===== src/rtl/cache_pkg.sv =====
// Package cache_pkg
// Shared defaults, derived-size helpers and flush FSM encodings for the
// set-associative tag store (cache_tag_array and cache_tag_way).
package cache_pkg;

    localparam int TAG_W_DEF   = 14;
    localparam int INDEX_W_DEF = 4;
    localparam int WAYS_DEF    = 2;

    typedef enum logic {
        ST_IDLE  = 1'b0,
        ST_FLUSH = 1'b1
    } flush_state_e;

    // Way-select width; a direct-mapped store still needs a 1-bit way field.
    function automatic int way_width(input int ways);
        return (ways > 1) ? $clog2(ways) : 1;
    endfunction

    function automatic int num_sets(input int index_w);
        return 1 << index_w;
    endfunction

endpackage


===== src/rtl/cache_tag_way.sv =====
// Module cache_tag_way
// One way of the tag store: per-set tag + valid bit (+ even-parity bit when
// CACHE_TAG_PARITY_EN is defined), with three independent compare ports.
// Ports:
//   clk, rst                     clock / asynchronous active-low reset
//   lk_index, lk_tag -> lk_match valid & tag equal (& parity good)
//   lk_par_bad                   valid entry at lk_index has bad parity (parity build only)
//   fill_index, fill_tag         fill_match (valid & equal), fill_valid (entry valid)
//   inv_index, inv_tag           inv_match (valid & equal)
//   wr_en                        write fill_tag into fill_index, set valid
//   clr_en, clr_index            clear valid at clr_index (invalidate or flush)
module cache_tag_way import cache_pkg::*; #(
    parameter int TAG_W   = TAG_W_DEF,
    parameter int INDEX_W = INDEX_W_DEF
) (
    input  logic               clk,
    input  logic               rst,
    input  logic [INDEX_W-1:0] lk_index,
    input  logic [TAG_W-1:0]   lk_tag,
    output logic               lk_match,
`ifdef CACHE_TAG_PARITY_EN
    output logic               lk_par_bad,
`endif
    input  logic [INDEX_W-1:0] fill_index,
    input  logic [TAG_W-1:0]   fill_tag,
    output logic               fill_match,
    output logic               fill_valid,
    input  logic [INDEX_W-1:0] inv_index,
    input  logic [TAG_W-1:0]   inv_tag,
    output logic               inv_match,
    input  logic               wr_en,
    input  logic               clr_en,
    input  logic [INDEX_W-1:0] clr_index
);

    localparam int SETS = num_sets(INDEX_W);

    logic [TAG_W-1:0] tag_mem [SETS];
    logic [SETS-1:0]  valid;

    // NOTE: this array is built from flops, not an SRAM macro, so it can be
    // reset; tags are cleared along with valid bits so post-reset state is fully defined.
    always_ff @(posedge clk or negedge rst) begin
        if (!rst) begin
            valid <= '0;
            for (int s = 0; s < SETS; s++) tag_mem[s] <= '0;
        end else if (wr_en) begin
            valid[fill_index]   <= 1'b1;
            tag_mem[fill_index] <= fill_tag;
        end else if (clr_en) begin
            valid[clr_index] <= 1'b0;
        end
    end

`ifdef CACHE_TAG_PARITY_EN
    logic [SETS-1:0] par_mem;

    always_ff @(posedge clk or negedge rst) begin
        if (!rst)       par_mem <= '0;
        else if (wr_en) par_mem[fill_index] <= ^fill_tag;
    end

    // A corrupted entry must never report a hit, even if its tag happens to match.
    assign lk_par_bad = valid[lk_index] & (par_mem[lk_index] != ^tag_mem[lk_index]);
    assign lk_match   = valid[lk_index] & (tag_mem[lk_index] == lk_tag) & ~lk_par_bad;
`else
    assign lk_match   = valid[lk_index] & (tag_mem[lk_index] == lk_tag);
`endif

    assign fill_valid = valid[fill_index];
    assign fill_match = valid[fill_index] & (tag_mem[fill_index] == fill_tag);
    assign inv_match  = valid[inv_index] & (tag_mem[inv_index] == inv_tag);

endmodule


===== src/rtl/cache_tag_array.sv =====
// Module cache_tag_array
// N-way set-associative tag store: registered lookup, victim selection on
// fill (lowest invalid way, else per-set round-robin), single-line invalidate
// and a one-set-per-cycle flush walk.
// Optional feature macro: CACHE_TAG_PARITY_EN (per-tag even parity, par_err).
// Ports:
//   clk, rst                          clock / asynchronous active-low reset
//   lk_en, lk_index, lk_tag           lookup request
//   hit, hit_way, lk_done             registered lookup result
//   fill_en, fill_index, fill_tag     fill request; fill_way = chosen way (comb)
//   inv_en, inv_index, inv_tag        invalidate one line
//   flush_req, busy, flush_done       invalidate-all walk
//   par_err                           registered parity error (0 without parity)
module cache_tag_array import cache_pkg::*; #(
    parameter int TAG_W   = TAG_W_DEF,
    parameter int INDEX_W = INDEX_W_DEF,
    parameter int WAYS    = WAYS_DEF,
    parameter int WAY_W   = way_width(WAYS)
) (
    input  logic               clk,
    input  logic               rst,
    input  logic               lk_en,
    input  logic [INDEX_W-1:0] lk_index,
    input  logic [TAG_W-1:0]   lk_tag,
    output logic               hit,
    output logic [WAY_W-1:0]   hit_way,
    output logic               lk_done,
    input  logic               fill_en,
    input  logic [INDEX_W-1:0] fill_index,
    input  logic [TAG_W-1:0]   fill_tag,
    output logic [WAY_W-1:0]   fill_way,
    input  logic               inv_en,
    input  logic [INDEX_W-1:0] inv_index,
    input  logic [TAG_W-1:0]   inv_tag,
    input  logic               flush_req,
    output logic               busy,
    output logic               flush_done,
    output logic               par_err
);

    localparam int SETS = num_sets(INDEX_W);

    flush_state_e       state, next_state;
    logic [INDEX_W-1:0] flush_cnt;
    logic [WAY_W-1:0]   rr_ptr [SETS];

    logic [WAYS-1:0] lk_match_vec, fill_match_vec, fill_valid_vec, inv_match_vec;
    logic [WAYS-1:0] wr_en_vec, clr_en_vec;
    logic            fill_ok, inv_ok, use_rr, lk_hit;
    logic [INDEX_W-1:0] clr_index;
    logic [WAY_W-1:0]   lk_way;
`ifdef CACHE_TAG_PARITY_EN
    logic [WAYS-1:0] lk_par_bad_vec;
`endif

    assign busy      = (state == ST_FLUSH);
    assign fill_ok   = fill_en & ~busy;
    assign inv_ok    = inv_en & ~fill_en & ~busy;
    assign clr_index = busy ? flush_cnt : inv_index;
    assign lk_hit    = lk_en & ~busy & (|lk_match_vec);

    for (genvar w = 0; w < WAYS; w++) begin : g_way
        assign wr_en_vec[w]  = fill_ok & (fill_way == WAY_W'(w));
        // The flush walk clears every way of the current set at once.
        assign clr_en_vec[w] = busy | (inv_ok & inv_match_vec[w]);

        cache_tag_way #(.TAG_W(TAG_W), .INDEX_W(INDEX_W)) u_way (
            .clk        (clk),
            .rst        (rst),
            .lk_index   (lk_index),
            .lk_tag     (lk_tag),
            .lk_match   (lk_match_vec[w]),
`ifdef CACHE_TAG_PARITY_EN
            .lk_par_bad (lk_par_bad_vec[w]),
`endif
            .fill_index (fill_index),
            .fill_tag   (fill_tag),
            .fill_match (fill_match_vec[w]),
            .fill_valid (fill_valid_vec[w]),
            .inv_index  (inv_index),
            .inv_tag    (inv_tag),
            .inv_match  (inv_match_vec[w]),
            .wr_en      (wr_en_vec[w]),
            .clr_en     (clr_en_vec[w]),
            .clr_index  (clr_index)
        );
    end

    // Victim: rewrite an existing copy of the tag, else lowest invalid way,
    // else round-robin. Only the round-robin case advances the pointer.
    // NOTE: every output of a combinational block gets a default first so no latch is inferred.
    always_comb begin
        fill_way = rr_ptr[fill_index];
        use_rr   = 1'b1;
        if (|fill_match_vec) begin
            use_rr = 1'b0;
            for (int w = 0; w < WAYS; w++)
                if (fill_match_vec[w]) fill_way = WAY_W'(w);
        end else if (!(&fill_valid_vec)) begin
            use_rr = 1'b0;
            for (int w = WAYS - 1; w >= 0; w--)
                if (!fill_valid_vec[w]) fill_way = WAY_W'(w);
        end
    end

    // Matches are one-hot (fills never duplicate a tag), so a plain encoder suffices.
    always_comb begin
        lk_way = '0;
        for (int w = 0; w < WAYS; w++)
            if (lk_match_vec[w]) lk_way = WAY_W'(w);
    end

    always_comb begin
        next_state = state;
        case (state)
            ST_IDLE:  if (flush_req) next_state = ST_FLUSH;
            ST_FLUSH: if (&flush_cnt) next_state = ST_IDLE;
            default:  next_state = ST_IDLE;
        endcase
    end

    always_ff @(posedge clk or negedge rst) begin
        if (!rst) begin
            state      <= ST_IDLE;
            flush_cnt  <= '0;
            flush_done <= 1'b0;
        end else begin
            state      <= next_state;
            flush_cnt  <= busy ? flush_cnt + 1'b1 : '0;
            flush_done <= busy & (&flush_cnt);
        end
    end

    always_ff @(posedge clk or negedge rst) begin
        if (!rst) begin
            for (int s = 0; s < SETS; s++) rr_ptr[s] <= '0;
        end else if (busy) begin
            rr_ptr[flush_cnt] <= '0;
        end else if (fill_ok && use_rr) begin
            rr_ptr[fill_index] <= (rr_ptr[fill_index] == WAY_W'(WAYS - 1)) ? '0
                                                                          : rr_ptr[fill_index] + 1'b1;
        end
    end

    always_ff @(posedge clk or negedge rst) begin
        if (!rst) begin
            lk_done <= 1'b0;
            hit     <= 1'b0;
            hit_way <= '0;
        end else begin
            lk_done <= lk_en;
            hit     <= lk_hit;
            hit_way <= lk_hit ? lk_way : '0;
        end
    end

`ifdef CACHE_TAG_PARITY_EN
    always_ff @(posedge clk or negedge rst) begin
        if (!rst) par_err <= 1'b0;
        else      par_err <= lk_en & ~busy & (|lk_par_bad_vec);
    end
`else
    assign par_err = 1'b0;
`endif

endmodule


===== config.mk =====
export PLATFORM = asap7
export DESIGN_NAME = cache_tag_array
export DESIGN_NICKNAME = d
export VERILOG_FILES = /design/src/rtl/cache_pkg.sv /design/src/rtl/cache_tag_way.sv /design/src/rtl/cache_tag_array.sv
export SDC_FILE = /design/constraint.sdc
export NUM_CORES = 1
export LEC_CHECK = 0
export BUFFER_PORTS_ARGS = -buffer_cell BUFx2_ASAP7_75t_R
export CAP_MARGIN = 20
export CORE_MARGIN = 0.75
export CORE_UTILIZATION = 45
export CORNER = TC
export CTS_BUF_LIST = BUFx8_ASAP7_75t_R
export DETAILED_ROUTE_END_ITERATION = 6
export GPL_TIMING_DRIVEN = 0
export PLACE_DENSITY_LB_ADDON = 0.1
export SLEW_MARGIN = 20
export SYNTH_ARGS = -nofsm -noshare
export SYNTH_HDL_FRONTEND = slang
export SYNTH_HIERARCHICAL = 1
export SYNTH_MINIMUM_KEEP_SIZE = 0
export SYNTH_SLANG_ARGS = --single-unit

===== constraint.sdc =====
# times in ps, capacitances in fF
create_clock -name clk -period 890 [get_ports clk]
set_clock_uncertainty 15 [all_clocks]
set_input_delay 89 -clock clk [delete_from_list [all_inputs] [get_ports clk]]
set_output_delay 89 -clock clk [all_outputs]
set_load 2 [all_outputs]

# Word level (Yosys, flattened, before mapping)
# Index checks and enable logic that the tools add are counted.
# totals
input_bits,60
word_cells,188
output_inout_bits,7
ff_bits,505
# op_classes
n_eq_ne,6
reduce_logical,12
order_cmp,12
n_bitwise,32
add_sub_neg,2
mux,68
# op_table
cell,n
bitwise mux 224 bit,2
binary-select mux 14 bit (select 4 bit),6
2-to-1 mux 14 bit,13
2-to-1 mux 16 bit,6
equality test 14 bit,6
demux 14 bit (select 4 bit),1
bitwise AND 16 bit,3
NOT 16 bit,2
OR 16 bit,2
binary-select mux 1 bit (select 4 bit),7
2-to-1 mux 1 bit,25
greater-or-equal comparator 5 bit (second input constant),4
less-than comparator 4 x 5 -> 1 bit (second input constant),4
NOT 4 -> 5 bit,4
bitwise AND 1 bit,16
bitwise mux 16 bit,1
demux 1 bit (select 4 bit),4
less-than comparator 5 x 1 -> 1 bit (second input constant),2
greater-or-equal comparator 4 x 1 -> 1 bit (second input constant),2
2-to-1 mux 4 bit,2
nonzero test 2 bit,3
logical AND 1 bit,5
adder 4 x 1 -> 4 bit (second input constant),1
AND reduction 4 bit,1
6 further kinds,10

# Longest topological paths before layout
# Gate-level depths: netlist of the first run.
# depth
depth_word,12
ltp_mapped,21
ltp_nobuf,17

# Cells and area by module
# The synthesis of the first run kept the hierarchy.
# modules_own_cells
module,instances,seq_area_each_um2,area_per_inst_um2,cells_per_inst
cache_tag_way at g_way[1].u_way,1,90.979,278.872,2265
cache_tag_way at g_way[0].u_way,1,90.979,276.568,2253
cache_tag_array,1,9.477,25.413,195

# Worst setup path before layout of the first run
# OpenSTA, ideal clock, no wires.
# synth_path
path_kind,input-to-reg
startpoint,input port fill_index[0]
endpoint,register g_way[1].u_way.valid[1]
path_buffers,5
setup_ps,18.8
cell_stages,19
required_time_ps,856.2
setup_slack_ps,227.4
arrival_ps,628.8
cell_sequence,BUFx6f > BUFx3 > OA211x2 > AO21x1 > AO32x1 > OR5x1 > NAND2x1 > AND4x1 > AND4x1 > INVx1 > NAND2x1 > AO31x2 > AND3x1 > BUFx2 > AND3x1 > AND2x2 > BUFx3 > BUFx2 > OA21x2
# synth_via
word_cells_on_any_way,35
classes_between,order compare (2); eq/ne (2); mux (22); bitwise (5); reduce/logical (4)
# synth_rtl
item,line,rtl
start: declaration,cache_tag_array.sv:29,"input logic [INDEX_W-1:0] fill_index,"
NOT 4 -> 5 bit (not written as such),cache_tag_way.sv:71,assign fill_match = valid[fill_index] & (tag_mem[fill_index] == fill_tag);
binary-select mux 14 bit (select 4 bit),cache_tag_way.sv:71,
2-to-1 mux 14 bit (not written as such) (2 in series),cache_tag_way.sv:71,
equality test 14 bit,cache_tag_way.sv:71,
bitwise AND 1 bit (*),cache_tag_way.sv:71,
net fill_match_vec[1],cache_tag_array.sv:47,"logic [WAYS-1:0] lk_match_vec, fill_match_vec, fill_valid_vec, inv_match_vec;"
2-to-1 mux 1 bit or OR reduction 2 bit (tied branches),"cache_tag_array.sv:98, cache_tag_array.sv:95",
2-to-1 mux 1 bit (*),cache_tag_array.sv:95,if (|fill_match_vec) begin
bitwise AND 1 bit (*),cache_tag_array.sv:63,assign wr_en_vec[w] = fill_ok & (fill_way == WAY_W'(w));
net wr_en_vec[1],cache_tag_array.sv:48,"logic [WAYS-1:0] wr_en_vec, clr_en_vec;"
2-to-1 mux 16 bit or nonzero test 2 bit (tied branches),n/a,
end signal: assignment,cache_tag_way.sv:45,valid <= '0;
end signal: indexed assignment,cache_tag_way.sv:48,valid[fill_index] <= 1'b1;
end signal: indexed assignment,cache_tag_way.sv:51,valid[clr_index] <= 1'b0;
end: declaration,cache_tag_way.sv:39,logic [SETS-1:0] valid;
# Mark *: on every way through the listed nets, which the timed path passes. The rest lies on a longest branch. The select of a mux whose other input is x is not followed.
# A chain may end at the register's enable or synchronous reset.

# Worst setup path in the final report of the first run
# layout_path
startpoint,input port fill_index[1]
endpoint,register g_way[1].u_way.valid[9]
# Same word-level chain as after synthesis.

==> results of run 1 <==
==> critical path, stage by stage <==
cell,delay [ps]
BUFx2,43
INVx1,59
BUFx2,53
BUFx3,41
AO21x1,37
AO32x1,35
OR5x1,52
NAND2x1,16
AND4x1,35
AND4x1,54
INVx1,28
NAND2x1,23
AO31x2,31
AND3x1,34
BUFx2,40
AND3x1,71
AND2x2,38
BUFx3,33
BUFx2,54
OA21x2,34
==> synth_stat cells, types with 4 or more instances <==
cell,n
OR3x1,123
OAI22x1,5
OAI21x1,28
NAND3x1,4
AND2x2,113
AOI221x1,10
NOR3x1,5
AOI211x1,19
BUFx4f,15
NAND2x1,806
AO21x2,5
NOR2x1,323
OA33x2,11
BUFx3,67
OA211x2,650
XNOR2x2,63
AOI21x1,17
OR4x1,80
AO221x1,9
AND5x1,4
AO22x1,4
INVx1,407
OR2x2,12
DFFASRHQNx1,505
OA21x2,179
OR5x1,10
INVx2,6
BUFx6f,28
INVx3,5
AND3x1,179
AO32x1,22
XOR2x2,34
AOI22x1,31
BUFx12f,6
BUFx2,310
AND4x1,31
AO21x1,570
==> worst min-delay path by stage <==
stage,cells after the start,startpoint,slack [ps],to
floorplan,1,g_way[0].u_way/valid[8],40,g_way[0].u_way/valid[8]
global placement,1,g_way[1].u_way/valid[10],42,g_way[1].u_way/valid[10]
detailed placement,1,g_way[1].u_way/valid[10],42,g_way[1].u_way/valid[10]
CTS,4,flush_req,4,busy
global route,3,lk_en,6,hit_way
finish,3,rst,13,g_way[1].u_way/tag_mem[93]
==> power by group through the flow <==
stage / combinational, uW / sequential (uW) / clock [uW]
2_1_floorplan: 681 / 801 / 0
3_3_place_gp: 845 / 852 / 0
3_5_place_dp: 855 / 837 / 0
4_1_cts: 858 / 827 / 574
5_1_grt: 900 / 836 / 601
6_report: 891 / 836 / 577
==> sequential cells by signal, indices dropped and copies added (netlist names) <==
register and cells:
hit_way 1, hit 1, flush_cnt 4, busy 1, g_way.u_way/tag_mem 448, rr_ptr 16, lk_done 1, g_way.u_way/valid 32
flush_done 1
==> area by class of cell <==
class / count / share of cell area, %
multi-input combinational: 3360 / 52.6
sequential: 505 / 30.1
buffer: 426 / 5.64
tie: 506 / 3.48
inverter: 418 / 2.91
clock buffer: 78 / 2.14
tap: 331 / 1.52
timing repair buffer: 71 / 1.29
clock inverter: 36 / 0.307
==> timing repair <==
action | in CTS | in global routing
hold endpoints to repair | 37 | 0
hold buffers | 5 | 0
setup endpoints to repair | 0 | 0
==> logic make-up after synthesis <==
| logic type | Yosys count | synth area share, % |
|---|---|---|
| buffers and inverters | 844 | 9.36 |
| other | 4 | 0.0301 |
| and+or+nand+nor | 1694 | 26.1 |
| AOI/OAI and AO/OA | 1569 | 28.9 |
| DFF | 505 | 33.0 |
| xor gates and xnor gates | 97 | 2.68 |
==> routing by layer <==
metal | wire length (um) | global-route usage, % | vias to the layer above
M7 | 7 | 0 | -
M6 | 139 | 0.0578 | 4
M5 | 1370 | 6.26 | 162
M4 | 6470 | 17.4 | 1225
M3 | 10800 | 37.6 | 7952
M2 | 8710 | 51.9 | 30900
M1 | - | - | 17100
==> per-stage QoR <==
stage               setup TNS, ps  utilization, %  cell area, um2  std cells
finish                          0            49.7             636       5731
CTS                             0            49.7             636       5731
global placement           -93259            48.2             617       5604
detailed placement          -1102            48.5             620       5612
floorplan                       0               -             603       5215
global route                    0            49.7             636       5731
==> cells in the final DEF, fill, tap and decap left out, types with 80 or more instances in the layout <==
cell type	count
AND2x2	113
AND3x1	179
AO21x1	570
BUFx2	372
DFFASRHQNx1	505
INVx1	430
NAND2x1	806
NOR2x1	323
OA211x2	650
OA21x2	179
OR3x1	123
OR4x1	80
TIEHIx1	505
==> results.yml, run 1 <==
critical_path:
  reg2reg_slack_ps: 100
  start_kind: "primary input"
  endpoint: "g_way[1].u_way/valid[9]"
  r2r_cells: 18
  path_class: "in -> reg"
  critPathRequiredTime_ps: 955
  worstSetupEndpointType: "flip-flop"
  r2r-end: "g_way[1].u_way/valid[9]"
  cp.arrival_ps: 933
  cp_max_fo: 10
  worstReg2RegStart: "g_way[1].u_way/tag_mem[13]"
  startpoint: "fill_index[1]"
pwr:
  power_uw: 2300
  p_leak_uw: 0.499
  clockPowerShare_pct: 25.0
  vdd_drop_max_mv: 1.64
  p_sw_share_pct: 39.7
  p_comb_share_pct: 38.7
  internal-power_uw: 1390
  p_sw_uw: 915
  powerDensity_mw_per_mm2: 3620
  seqPwrFrac_pct: 36.3
logic_synthesis:
  synth-main-ff-cell: "DFFASRHQNx1"
  yosysSeqAreaShare_pct: 33.0
  synthTopCellsByArea: "DFFASRHQNx1 33%, OA211x2 13%, NAND2x1 12%"
  yosysWarnings: 34
  yosysTopAreaCell: "DFFASRHQNx1"
  syn_area_um2: 581
  yosys.cell_types.count: 48
  avgSynthCellArea_um2: 0.123
  synthCells: 4713
  ys_ff_latch: 505
  synthArstFlopShare_pct: 100
  synth_top_cell_area_share_pct: 33.0
clocking:
  clock-sinks: 505
  clock_path_buffers: 3
  clkSlewWorstSetupHoldPaths_ps: 15
  cts_tree: "done"
  htree_levels: 3
  insertion_delay_ps: 100
  numCtsBuffers: 68
  cts_post_setup_buffers_inserted: 0
  root_buffer: "BUFx8"
  post_cts_resize_count: 0
placed_design:
  dpl.hpwl_um: 20600
  gp_congestion: 0.777
  pre_cts_slack_ps: -33.4
  io_buffers: 58
route:
  ant_nets: 0
  drt-total-wl_um: 27500
  drtPass1Iterations: 6
  drc: 0
  initialDrtViolationCount: 2157
  vias_per_cell: 10.0
  vias: 57300
  avgRoutedWirePerCell_um: 4.81
layout:
  register_area_um2: 191
  num_antenna_cells: 0
  drive_gt1_share_pct: 31.1
  fillers: 7424
  syn_to_final_growth_pct: 9.54
  multi_input_area_um2: 335
  nets: 5416
die:
  die_y_um: 37.4
  num_rows: 132
  ios: 67
  die_area_mm2: 0.00140
  die_w_um: 37.4
  start_util_pct: 45.4
  core_region_area_mm2: 0.00128
job:
  cap_violations: 0
timing:
  fmax_mhz: 1150
  worst_pin_slew_ps: 187
  max_slew_margin_pct: 41.5
  rsz0062_at_grt: "false"
  finalCritPeriodShare_pct: 97.5
  finalHoldViolCount: 0
  hold_slack_ps: 13.2
  final_max_slew_viol_count: 0
  worst_slack_ps: 22.1
  period_minus_slack_ps: 868
  finalSetupViolCount: 0
outcome:
  status: "completed"
grt:
  grt_pass1_vias: 43800
  grt_max_degree: 78
  grt.overflow.total: 0
  grt_first_pass_wirelength_um: 35400
  grt_util_all_layers_pct: 22.6
min_path:
  worstHoldPathType: "in -> async"
No activity file was read; power rests on OpenSTA's default activity.
==> inputs of run 2 (changes only) <==
CTS_BUF_LIST = BUFx4_ASAP7_75t_R BUFx8_ASAP7_75t_R   (was BUFx8_ASAP7_75t_R)
==> run 2 against run 1 <==
  * First-iteration DRC count grew 1.4%
  * Wire length is essentially flat
  * Clock power grew 6.8%
  * Count of clock-buffer cells in the layout grew 23
  * Critical endpoint is now g_way[1].u_way/tag_mem[78]
==> results.yml, run 2 (synthesized netlist as in run 1, its figures left out) <==
critical_path:
  path_class: "in -> reg"
  path_cells: "BUFx2 > INVx1 > BUFx2 > BUFx3 > AO21x1 > AO32x1 > OR5x1 > NAND2x1 > AND4x1 > AND4x1 > INVx1 > NAND2x1 > AO31x2 > AND3x1 > BUFx2 > AND3x1 > BUFx2 > BUFx2 > AND3x1 > AO21x1"
  worstSetupEndpointType: "flip-flop"
  path_buf_inv: 8
  cp_max_fo: 10
  crit_path_frequent_cell: "BUFx2"
  start_kind: "primary input"
  path_depth: 20
  cp.arrival_ps: 928
  r2r_cells: 18
  cp_slowest_cell: "AND3x1"
  critPathTopFamily: "buffers and inverters"
  critPathRequiredTime_ps: 950
  cpPeakStageDelay_ps: 59
die:
  die_w_um: 37.4
  ios: 67
  die_y_um: 37.4
  core_region_area_mm2: 0.00128
  num_rows: 132
  die_area_mm2: 0.00140
  start_util_pct: 45.4
grt:
  grt_max_degree: 78
  grt_first_pass_wirelength_um: 35400
  grt.overflow.total: 0
  grt_util_all_layers_pct: 22.6
  grt_pass1_vias: 43800
pwr:
  vdd_drop_max_mv: 1.67
  powerDensity_mw_per_mm2: 3680
  p_sw_uw: 915
  p_sw_share_pct: 39.0
  p_leak_uw: 0.501
  internal-power_uw: 1430
  p_comb_share_pct: 38.0
  clockPowerShare_pct: 26.3
  seqPwrFrac_pct: 35.7
min_path:
  worstHoldPathType: "in -> async"
route:
  drtPass1Iterations: 5
  wl_m2_um: 8720
  vias_per_cell: 10.0
  drt-total-wl_um: 27500
  drc: 0
  avgRoutedWirePerCell_um: 4.81
  vias: 57500
  ant_nets: 0
  wl_m3_um: 10900
  initialDrtViolationCount: 2188
  wl_m4_um: 6430
timing:
  final_max_slew_viol_count: 0
  worst_pin_slew_ps: 195
  max_slew_margin_pct: 39.0
  finalHoldViolCount: 0
  fmax_mhz: 1150
  rsz0062_at_grt: "false"
  finalSetupViolCount: 0
  tns_ps: 0
  period_minus_slack_ps: 868
  finalCritPeriodShare_pct: 97.6
clocking:
  clock-sinks: 505
  root_buffer: "BUFx8"
  htree_levels: 3
  numCtsBuffers: 68
  clock_path_buffers: 3
  cts_tree: "done"
  cts_post_setup_buffers_inserted: 0
  clkSlewWorstSetupHoldPaths_ps: 15
  insertion_delay_ps: 100
placed_design:
  placed_area_um2: 620
  gp_congestion: 0.777
  io_buffers: 58
  dpl.hpwl_um: 20600
job:
  cap_violations: 0
layout:
  nets: 5416
  drive_gt1_share_pct: 31.5
  syn_to_final_growth_pct: 9.77
  top_regs: "g_way.u_way/tag_mem (448), g_way.u_way/valid (32), rr_ptr (16)"
  num_antenna_cells: 0
  top_register: "g_way.u_way/tag_mem"
  largest_reg_flops: 448
  layout.cells.most_common: "NAND2x1"
  stdcell_area_um2: 638
  layout_common_cells: "806 x NAND2x1, 650 x OA211x2, 570 x AO21x1"
outcome:
  status: "completed"
-- run 2: final cells by class --
type / count / area [um2]
clock buffer: 101 / 16.0
tap: 331 / 9.65
clock inverter: 13 / 0.948
inverter: 418 / 18.5
timing repair buffer: 71 / 8.19
buffer: 426 / 35.9
tie: 506 / 22.1
fill: 7401 / 642
sequential: 505 / 191
multi-input combinational: 3360 / 335
-- run 2: stage by stage --
step                      total power (uW)  hold WS (ps)  cells  utilization [%]  setup WS (ps)
after global routing                  2380          6.09   5731             49.8           37.7
after floorplan                       1480          40.3   5215                -            227
final                                 2340          12.3   5731             49.8           21.5
after global placement                1700          41.8   5604             48.2           -291
after detailed placement              1690          42.3   5612             48.5          -33.4
after CTS                             2300          3.61   5731             49.8           69.7
-- run 2: worst paths after layout --
path / from / end / slack [ps]
setup / recovery: fill_index[1] / g_way[1].u_way/tag_mem[78] / 22
hold / removal: rst / g_way[1].u_way/tag_mem[93] / 12
setup reg to reg: g_way[1].u_way/tag_mem[13] / g_way[1].u_way/valid[9] / 96
hold reg to reg: g_way[1].u_way/valid[10] / g_way[1].u_way/valid[10] / 42
max in group asynchronous: rst / g_way[0].u_way/tag_mem[118] / 572
min in group clk: flush_req / busy / 13
-- run 2: repair_timing --
action                    CTS  global route
resized for setup           0             0
hold buffers                5             0
hold endpoints to repair   37             0
-- run 2: power groups by stage --
stage                     clock (uW)  sequential (uW)  combinational (uW)
after floorplan                    0              801                 681
after global placement             0              852                 845
after detailed placement           0              837                 855
after CTS                        614              827                 858
after global routing             641              836                 900
final                            616              836                 891
-- run 2: routing by layer --
layer	vias to the layer above	global-route usage, %	part of all wire (%)
M3	8009	37.6	39
M7	-	0	0.033
M5	179	6.28	4.9
M6	6	0.0578	0.57
M2	31000	51.7	32
M4	1182	17.7	23
M1	17100	-	-
-- run 2: worst min-delay path, cell delays in order --
cell	delay, ps
BUFx2	14
BUFx8	23
BUFx24	27
==> inputs of run 3 (changes only) <==
MAX_ROUTING_LAYER = M5   (was default)
==> run 3 against run 2 <==
  * Global-route usage rose by 6.9 points
  * Total power barely moved
  * Flip-flop and latch count did not move
  * Design area did not move
  * Count of clock-buffer cells in the layout did not move
  * Critical path type unchanged
  * Highest routed layer is now M5
==> results.yml, run 3 (synthesized netlist as in run 1, its figures left out) <==
outcome:
  status: "completed"
placed_design:
  gp_congestion: 0.897
  io_buffers: 58
  pre_cts_slack_ps: -33.5
  placed_area_um2: 620
  dp_cells: 5612
  dpl.hpwl_um: 20600
timing:
  max_slew_margin_pct: 38.2
  fmax_mhz: 1150
  worst_pin_slew_ps: 198
  rsz0062_at_grt: "false"
  finalHoldViolCount: 0
  finalSetupViolCount: 0
  period_minus_slack_ps: 869
  final_max_slew_viol_count: 0
  finalCritPeriodShare_pct: 97.6
  worst_slack_ps: 21.2
critical_path:
  path_class: "in -> reg"
  crit_path_frequent_cell: "BUFx2"
  critPathRequiredTime_ps: 954
  cp.arrival_ps: 933
  path_buf_inv: 8
  cp_max_fo: 10
  start_kind: "primary input"
  critPathTopFamily: "buffers and inverters"
  worstSetupEndpointType: "flip-flop"
  reg2reg_slack_ps: 96
  path_cells: "BUFx2 > INVx1 > BUFx2 > BUFx3 > AO21x1 > AO32x1 > OR5x1 > NAND2x1 > AND4x1 > AND4x1 > INVx1 > NAND2x1 > AO31x2 > AND3x1 > BUFx2 > AND3x1 > AND2x2 > BUFx3 > BUFx2 > OA21x2"
  cpPeakStageDelay_ps: 71
  cp_slowest_cell: "AND3x1"
layout:
  syn_to_final_growth_pct: 9.77
  stdcell_area_um2: 638
  layout_common_cells: "806 x NAND2x1, 650 x OA211x2, 570 x AO21x1"
  drive_gt1_share_pct: 31.5
  layout.cells.most_common: "NAND2x1"
  num_antenna_cells: 0
  fillers: 7401
  nets: 5416
  top_register: "g_way.u_way/tag_mem"
  fin_cells: 5731
  top_regs: "g_way.u_way/tag_mem (448), g_way.u_way/valid (32), rr_ptr (16)"
  largest_reg_flops: 448
clocking:
  clkSlewWorstSetupHoldPaths_ps: 15
  clock_path_buffers: 3
  post_cts_resize_count: 0
  root_buffer: "BUFx8"
  htree_levels: 3
  clock-sinks: 505
  insertion_delay_ps: 100
  cts_tree: "done"
  numCtsBuffers: 68
  cts_post_setup_buffers_inserted: 0
die:
  die_y_um: 37.4
  die_w_um: 37.4
  core_region_area_mm2: 0.00128
  die_area_mm2: 0.00140
  ios: 67
  start_util_pct: 45.4
  num_rows: 132
route:
  vias: 57800
  drtPass1Iterations: 7
  wl_m4_um: 6410
  vias_per_cell: 10.1
  drt-total-wl_um: 27600
  ant_nets: 0
  avgRoutedWirePerCell_um: 4.81
  wl_m2_um: 8920
  initialDrtViolationCount: 2238
  wl_m3_um: 11200
  drc: 0
pwr:
  p_leak_uw: 0.501
  power_uw: 2350
  vdd_drop_max_mv: 1.67
  powerDensity_mw_per_mm2: 3680
grt:
  grt_first_pass_wirelength_um: 35600
  grt.overflow.total: 0
  grt_util_all_layers_pct: 29.5
  grt_pass1_vias: 43600
  grt_max_degree: 78
min_path:
  worstHoldPathType: "in -> reg"
job:
  cap_violations: 0
## run 3: cell counts in the layout (fill, tap and decap cells not counted)
No cell type changed its count.
## run 3: tightest hold or removal path, stage by stage
cell,delay (ps)
BUFx2,15
BUFx2,17
INVx1,8
AOI21x1,9
## run 3: path summary, 6_finish.rpt
path,from,endpoint,cells after the start
min reg2reg,g_way[1].u_way/valid[10],g_way[1].u_way/valid[10],1
min in group asynchronous,rst,g_way[1].u_way/tag_mem[93],3
max in group asynchronous,rst,g_way[0].u_way/tag_mem[161],6
max reg2reg,g_way[1].u_way/tag_mem[13],g_way[1].u_way/valid[9],18
min,flush_req,busy,4
max,fill_index[1],g_way[1].u_way/valid[9],20
## run 3: timing repair
action                     4_1_cts  5_1_grt
hold endpoints to repair        37        0
hold buffers                     5        0
setup endpoints to repair        0        0
## run 3: final cells by class
class	instances	area, um2	share of cell area (%)
plain buffers	426	35.9	5.63
repair buffers	71	8.19	1.29
clock inverters	13	0.948	0.149
inverters	418	18.5	2.90
tie cells	506	22.1	3.47
multi-input cells	3360	335	52.5
well taps	331	9.65	1.51
clock buffers	101	16.0	2.51
flip-flops and latches	505	191	30.0
## run 3: report_power, final
| part | internal (uW) | total, uW | switching (uW) | leakage [uW] |
|---|---|---|---|---|
| combinational | 402 | 893 | 490 | 0.389 |
| sequential | 681 | 836 | 155 | 0.0896 |
| clock | 346 | 616 | 270 | 0.0224 |
## run 3: stage by stage
stage	TNS, ps	hold WS [ps]	utilization (%)
floorplan	0	40.3	-
global placement	-94577	41.9	48.2
detailed placement	-1113	42.3	48.5
CTS	0	3.53	49.8
global route	0	5.91	49.8
finish	0	13.4	49.8
## run 3: layer usage
metal  global-route usage (%)  part of all wire [%]
M7                          -                     0
M6                          -                     0
M5                       4.21                   3.7
M4                       16.1                    23
M3                       39.2                    41
M2                       53.3                    32
